--- config.mk ---
export PLATFORM = ihp-sg13g2
export DESIGN_NAME = motion_activity_tracker
export DESIGN_NICKNAME = d
export VERILOG_FILES = /design/src/rtl/motion_activity_tracker.sv
export SDC_FILE = /design/constraint.sdc
export NUM_CORES = 1
export LEC_CHECK = 0
export BUFFER_PORTS_ARGS = -buffer_cell sg13g2_buf_4
export CAP_MARGIN = 20
export CORE_ASPECT_RATIO = 1.25
export CORE_MARGIN = 35
export CORE_UTILIZATION = 40
export CTS_CLUSTER_SIZE = 7
export DETAILED_ROUTE_END_ITERATION = 8
export PLACE_DENSITY = 0.58
export SYNTH_ARGS = -nofsm -noshare
export SYNTH_HDL_FRONTEND = slang
export SYNTH_SLANG_ARGS = --single-unit
--- constraint.sdc ---
create_clock -name clk -period 1.4 [get_ports clk]
set_input_delay 0.28 -clock clk [delete_from_list [all_inputs] [get_ports clk]]
set_output_delay 0.28 -clock clk [all_outputs]
set_load 0.01 [all_outputs]
--- src/rtl/motion_activity_tracker.sv ---
// Motion activity tracker: debounces gyroscope motion flags into counted events
// and reports windows that meet an activity threshold, plus a completion strobe.
module motion_activity_tracker #(
  parameter int unsigned WINDOW_CYCLES  = 50_000_000,
  parameter int unsigned HOLDOFF_CYCLES = 2_500_000,
  parameter int unsigned ACTIVE_THRESH  = 3,
  parameter int unsigned ACTIVE_WINDOWS = 2
) (
  input  logic       clk,
  input  logic       reset,
  input  logic       enable,
  input  logic       mover,
  output logic       event_pulse,
  output logic [7:0] event_count,
  output logic       active,
  output logic       activity_done,
  output logic [1:0] state_dbg
);

  localparam int unsigned WIN_W  = (WINDOW_CYCLES > 1) ? $clog2(WINDOW_CYCLES) : 1;
  localparam int unsigned HOLD_W = (HOLDOFF_CYCLES > 1) ? $clog2(HOLDOFF_CYCLES) : 1;
  localparam logic [WIN_W-1:0]  WIN_LAST  = WIN_W'(WINDOW_CYCLES - 1);
  localparam logic [HOLD_W-1:0] HOLD_LOAD = (HOLDOFF_CYCLES > 0) ? HOLD_W'(HOLDOFF_CYCLES - 1) : '0;

  localparam logic [1:0] IDLE    = 2'd0;
  localparam logic [1:0] MONITOR = 2'd1;
  localparam logic [1:0] HOLDOFF = 2'd2;

  logic [1:0]        state_q, state_d;
  logic              mover_d_q, mover_d_d;
  logic [WIN_W-1:0]  win_cnt_q, win_cnt_d;
  logic [HOLD_W-1:0] hold_cnt_q, hold_cnt_d;
  logic [3:0]        win_events_q, win_events_d;
  logic [7:0]        streak_q, streak_d;
  logic [7:0]        event_count_q, event_count_d;
  logic              event_pulse_q, event_pulse_d;
  logic              active_q, active_d;
  logic              activity_done_q, activity_done_d;

  logic       mover_rise;
  logic       accept;
  logic [4:0] win_n;
  logic [7:0] streak_inc;
  logic       thresh_met;

  assign mover_rise = mover & ~mover_d_q;
  assign accept     = enable && (state_q == MONITOR) && mover_rise;
  // Events in the current window including one accepted this very cycle.
  assign win_n      = {1'b0, win_events_q} + {4'b0, accept};
  assign thresh_met = 32'(win_n) >= ACTIVE_THRESH;
  assign streak_inc = streak_q + 8'd1;

  always_comb begin
    state_d         = state_q;
    mover_d_d       = mover;
    win_cnt_d       = win_cnt_q;
    hold_cnt_d      = hold_cnt_q;
    win_events_d    = win_events_q;
    streak_d        = streak_q;
    event_count_d   = event_count_q;
    event_pulse_d   = 1'b0;
    active_d        = active_q;
    activity_done_d = 1'b0;

    if (!enable) begin
      state_d       = IDLE;
      win_cnt_d     = '0;
      hold_cnt_d    = '0;
      win_events_d  = '0;
      streak_d      = '0;
      event_count_d = '0;
      active_d      = 1'b0;
    end else begin
      case (state_q)
        IDLE: begin
          state_d   = MONITOR;
          win_cnt_d = '0;
        end
        MONITOR, HOLDOFF: begin
          if (accept) begin
            state_d       = HOLDOFF;
            hold_cnt_d    = HOLD_LOAD;
            event_pulse_d = 1'b1;
            if (event_count_q != 8'hFF) event_count_d = event_count_q + 8'd1;
          end else if (state_q == HOLDOFF) begin
            if (hold_cnt_q == '0) state_d = MONITOR;
            else                  hold_cnt_d = hold_cnt_q - 1'b1;
          end

          if (win_cnt_q == WIN_LAST) begin
            // Window close: an edge accepted now belongs to the closing window.
            win_cnt_d    = '0;
            win_events_d = '0;
            active_d     = thresh_met;
            if (!thresh_met) begin
              streak_d = '0;
            end else if (32'(streak_inc) >= ACTIVE_WINDOWS) begin
              streak_d        = '0;
              activity_done_d = 1'b1;
            end else begin
              streak_d = streak_inc;
            end
          end else begin
            win_cnt_d    = win_cnt_q + 1'b1;
            win_events_d = win_n[4] ? 4'hF : win_n[3:0];
          end
        end
        default: state_d = IDLE;
      endcase
    end
  end

  always_ff @(posedge clk) begin
    if (!reset) begin
      state_q         <= IDLE;
      mover_d_q       <= 1'b0;
      win_cnt_q       <= '0;
      hold_cnt_q      <= '0;
      win_events_q    <= '0;
      streak_q        <= '0;
      event_count_q   <= '0;
      event_pulse_q   <= 1'b0;
      active_q        <= 1'b0;
      activity_done_q <= 1'b0;
    end else begin
      state_q         <= state_d;
      mover_d_q       <= mover_d_d;
      win_cnt_q       <= win_cnt_d;
      hold_cnt_q      <= hold_cnt_d;
      win_events_q    <= win_events_d;
      streak_q        <= streak_d;
      event_count_q   <= event_count_d;
      event_pulse_q   <= event_pulse_d;
      active_q        <= active_d;
      activity_done_q <= activity_done_d;
    end
  end

  assign event_pulse   = event_pulse_q;
  assign event_count   = event_count_q;
  assign active        = active_q;
  assign activity_done = activity_done_q;
  assign state_dbg     = state_q;

endmodule

Word level (Yosys, flattened, before mapping)
Cells that the tools add are included.

Bitwise gates (word level): 2. Reductions and logical operators: 14. Magnitude comparators: 2. Add/sub/neg operators: 5. Eq/ne operators: 7. Mux-type cells: 15.

Operator list (number): $mux W22 (3); $pmux W26 S2 (1); $add A26 B1 Y26 const B (1); $eq A26 B26 Y1 const B (1); $mux W26 (1); $logic_not A22 Y1 (1); $sub A22 B1 Y22 const B (1); $add A8 B1 Y8 const B (2); $mux W8 (2); $reduce_and A3 Y1 (3); $ge A8 B2 Y1 const B (1); $mux W4 (2); $ne A8 B8 Y1 const B (1); $mux W2 (3); $ne A3 B3 Y1 const B (2); $reduce_and A2 Y1 (3); $add A4 B1 Y5 (1); $ge A5 B2 Y1 const B (1); $reduce_and A5 Y1 (1); $pmux W2 S2 (1); $reduce_bool A2 Y1 (2); $eq A2 B1 Y1 const B (1); $eq A2 B2 Y1 const B (1); $logic_and A1 B1 Y1 (2); other kinds (6) (7).

Register bits: 74. Output and inout port bits: 13. Input port bits: 4.

Logic depth before layout (Yosys ltp)
Depth after elaboration: 6. Gate-level depth with buffers: 8.

Worst setup path before layout
No wires, ideal clock.

Kind: register to register. Start point: reg hold_cnt_q[7]. End point: reg hold_cnt_q[1]. Path slack: 0.039 ns. Stages on the path, launching flop included: 8. Data arrival time: 1.223 ns. Data required time: 1.262 ns. Path buffers: 2. Library setup time: 0.138 ns. Path through: dfrbpq_1 or4_1 buf_1 or4_1 buf_1 o21ai_1 mux2_1 a221oi_1.

Cells in the longest elaborated chain, start to end: 3.

RTL lines: start: declaration (RTL line 32) `logic [HOLD_W-1:0] hold_cnt_q, hold_cnt_d;`; start signal: assignment (RTL line 129) `hold_cnt_q <= hold_cnt_d;`; $logic_not A22 Y1 (RTL line 86) `if (hold_cnt_q == '0) state_d = MONITOR;`; $ne A2 B2 Y1 (no source line); $reduce_and A3 Y1 (no source line).

No other way between the ends. A chain may end at the register's enable or synchronous reset.

Final worst setup path
Start point: reg hold_cnt_q[2]. End point: reg hold_cnt_q[9].

Cells in the longest elaborated chain, start to end: 4. Elaborated cells between the ends (all ways): 7.

RTL lines: $sub A22 B1 Y22 (RTL line 87) `else hold_cnt_d = hold_cnt_q - 1'b1;`; $mux W22 (RTL line 86); $mux W22 (RTL line 85) `end else if (state_q == HOLDOFF) begin`; $mux W22 (RTL line 80) `if (accept) begin`.

Parallel ways exist; a longest one is shown, timed or not. The select of a mux whose other input is x is not followed.

==> results.tsv <==
stage	metric	value	unit
timing	max_freq	752	MHz
clock_tree	clk_path_buf_depth	2	
timing	slew_headroom	0.871	
global_route	grt_max_degree	17	
timing	worst_pin_slew	323	ps
cells_and_area	final_core_util	0.511	
setup_path	crit_fanout	5	
cells_and_area	area_growth	23.8	%
logic_synthesis	synth_top_area_frac	0.469	
logic_synthesis	yosysTopAreaCell	dfrbpq_1	
timing	drv_fanout	1	
detailed_routing	routed_wl	12.4	mm
detailed_routing	wl_metal4	453	µm
setup_path	r2r-start	hold_cnt_q[2]$_SDFFE_PN0P_	
pwr	p_clk_frac	0.468	
pwr	ir_drop	9.14	mV
floorplanning	dieArea	0.0410	mm²
logic_synthesis	ys_types	33	
run	drv_cap	0	
timing	fin_skew	4.75	ps
timing	min_period	1330	ps
clock_tree	cts_sinks	67	
clock_tree	cts_tree	done	
detailed_routing	ant_nets	0	
global_route	antenna_found_initial	0	
pwr	comb_power_share	0.026	
timing	setup_tns	0	ps
placed_design	gp_congestion	0.470	
min_path	hp-start	reset	
detailed_routing	vias	3429	
detailed_routing	viasPerCell	5.86	
logic_synthesis	synthTopCellsByArea	dfrbpq_1 47%, nor2_1 6.1%, nand4_1 4.0%, nand3_1 3.9%, a21oi_1 3.8%	
timing	period_share	0.950	
logic_synthesis	ys_warn_count	1	
global_route	grt_usage	0.0417	
setup_path	cp.required	1570	ps
setup_path	crit_path_start	hold_cnt_q[2]$_SDFFE_PN0P_	
min_path	hold_path_class	in2reg	
placed_design	dpl.hpwl	9.35	mm
logic_synthesis	synthCells	452	
global_route	grt-ovfl-total	0	
setup_path	endpoint_kind	flop	
detailed_routing	top_layer	Metal4	
run_status	violations	fanout limit	
clock_tree	path_clk_slew	30	ps
cells_and_area	most-common-layout-cells	67 x tiehi, 64 x dfrbpq_1, 59 x nor2_1	
timing	hold_viol	0	
floorplanning	tap_cells	0	
detailed_routing	dr.pass1.iters	4	
cells_and_area	fin_area	0.00867	mm²
cells_and_area	mostFrequentLayoutCell	tiehi	
placed_design	portBuffers	16	
logic_synthesis	synth_area_per_cell	15.5	µm²
logic_synthesis	seq_area_frac_synth	0.469	
pwr	p_sw	804	µW
floorplanning	dieHeight	218	µm
pwr	pwr-share-seq	0.505	
logic_synthesis	synth_seq_cells	67	
pwr	p_leak	0.556	µW
pwr	powerDensity	600	mW/mm²
timing	setup_viol	0	
floorplanning	boundaryPins	17	
floorplanning	fp.dieW	188	µm
placed_design	dp.cells	544	
cells_and_area	final_cell_count_no_fill	585	
pwr	p_sw_frac	0.155	
floorplanning	core	0.0170	mm²
run_status	status	finished, violations left	
setup_path	critical_path_class	reg2reg	
cells_and_area	drive_gt1_frac	0.0957	
setup_path	arrival	1500	ps
logic_synthesis	synth.cell_area	0.00700	mm²
detailed_routing	drt-initial-drc-count	187	
clock_tree	clockRootBuffer	buf_8	
clock_tree	clk_latency	290	ps
global_route	grt_pass1_vias	3361	
floorplanning	start_util	0.413	
detailed_routing	metal2_length	7.34	mm
placed_design	placed_area	0.00771	mm²
detailed_routing	drc	0	
floorplanning	rows	38	
pwr	p_int	4400	µW
detailed_routing	wire_per_inst	21.1	µm
timing	slew_viol_final	0	
detailed_routing	dr_wl_metal3	4.57	mm
timing	timing.hold.ws	145	ps
clock_tree	htreeDepth	4	
global_route	grt_pass1_wl	20.2	mm
clock_tree	cts_made_buffers	17	
cells_and_area	num_antenna_cells	0	
setup_path	startpoint_type	flop	
cells_and_area	layout.nets	578	
flip-flops by register name (all words and copies together) (netlist names):
name and count:
active 1, activity_done 1, event_count 8, event_pulse 1, hold_cnt_q 22, mover_d_q 1, state_dbg 2, streak_q 1
win_cnt_q 26, win_events_q 4
power groups by stage:
stage | combinational (µW) | sequential, µW | clock, µW
final | 137 | 2630 | 2440
after global routing | 156 | 2630 | 2570
after CTS | 133 | 2630 | 2490
after detailed placement | 132 | 2650 | 0
after global placement | 131 | 2650 | 0
after floorplan | 101 | 2650 | 0
repair_timing:
| action | in CTS | in global routing |
|---|---|---|
| hold buffers | 0 | 0 |
| setup buffers | 3 | 8 |
| resized for setup | 0 | 8 |
| setup endpoints to repair | 9 | 23 |
| pin swaps | 3 | 7 |
routing by layer:
layer | track usage | vias up
Metal1 | - | 1833
Metal2 | 0.114 | 1500
Metal3 | 0.0578 | 96
Metal4 | 0.000840 | 0
Metal5 | 0 | -
worst max-delay path, cell delays in order (launching register included):
cell	delay (ps)
dfrbpq_1	210
or4_1	270
nor4_2	230
buf_1	180
o21ai_1	110
o21ai_1	120
a21oi_1	90
kinds of logic (layout without fill, tap and decap cells):
| family | Yosys count | after routing | share of synthesized area |
|---|---|---|---|
| AO/OA/AOI/OAI | 66 | 66 | 0.0932 |
| XOR/XNOR | 20 | 20 | 0.0415 |
| buffers and inverters | 60 | 127 | 0.0682 |
| flip-flops | 67 | 67 | 0.469 |
| multiplexers | 5 | 5 | 0.0130 |
| other | 1 | 67 | 0.00104 |
| AND/OR/NAND/NOR | 233 | 233 | 0.314 |
through the flow:
stage | setup WS [ps] | power [µW]
finish | 70.2 | 5200
global route | -37.7 | 5360
CTS | 5.02 | 5250
detailed placement | -41.2 | 2780
global placement | -35.3 | 2780
floorplan | 38.5 | 2750
Yosys cell counts, drive strengths merged:
master  count
dfrbpq     67
nor2       59
buf        34
nand2      32
a21oi      30
nand3      30
inv        26
nand4      26
nor3       23
o21ai      21
nor4       11
xnor2      11
or4         9
xor2        9
a22oi       8
and2        8
and4        8
or2         8
nand3b      7
and3        6
a221oi      5
mux2        5
nand2b      3
a21o        2
or3         2
nor2b       1
tiehi       1
final timing paths:
kind	to	slack (ps)	cells after the start
min reg2reg	activity_done$_SDFF_PN0_	280	2
min	mover_d_q$_SDFF_PN0_	140	2
max	hold_cnt_q[9]$_SDFFE_PN0P_	70	6
max reg2reg	hold_cnt_q[9]$_SDFFE_PN0P_	70	6
cell type report:
type | count | area, µm²
clock buffer | 17 | 749
clock inverter | 13 | 70.8
fill | 1006 | 8290
inverter | 26 | 142
multi-input combinational | 324 | 3270
sequential | 67 | 3290
tie | 67 | 486
timing repair buffer | 71 | 662
Note: power is estimated with default switching activity, not from simulation.
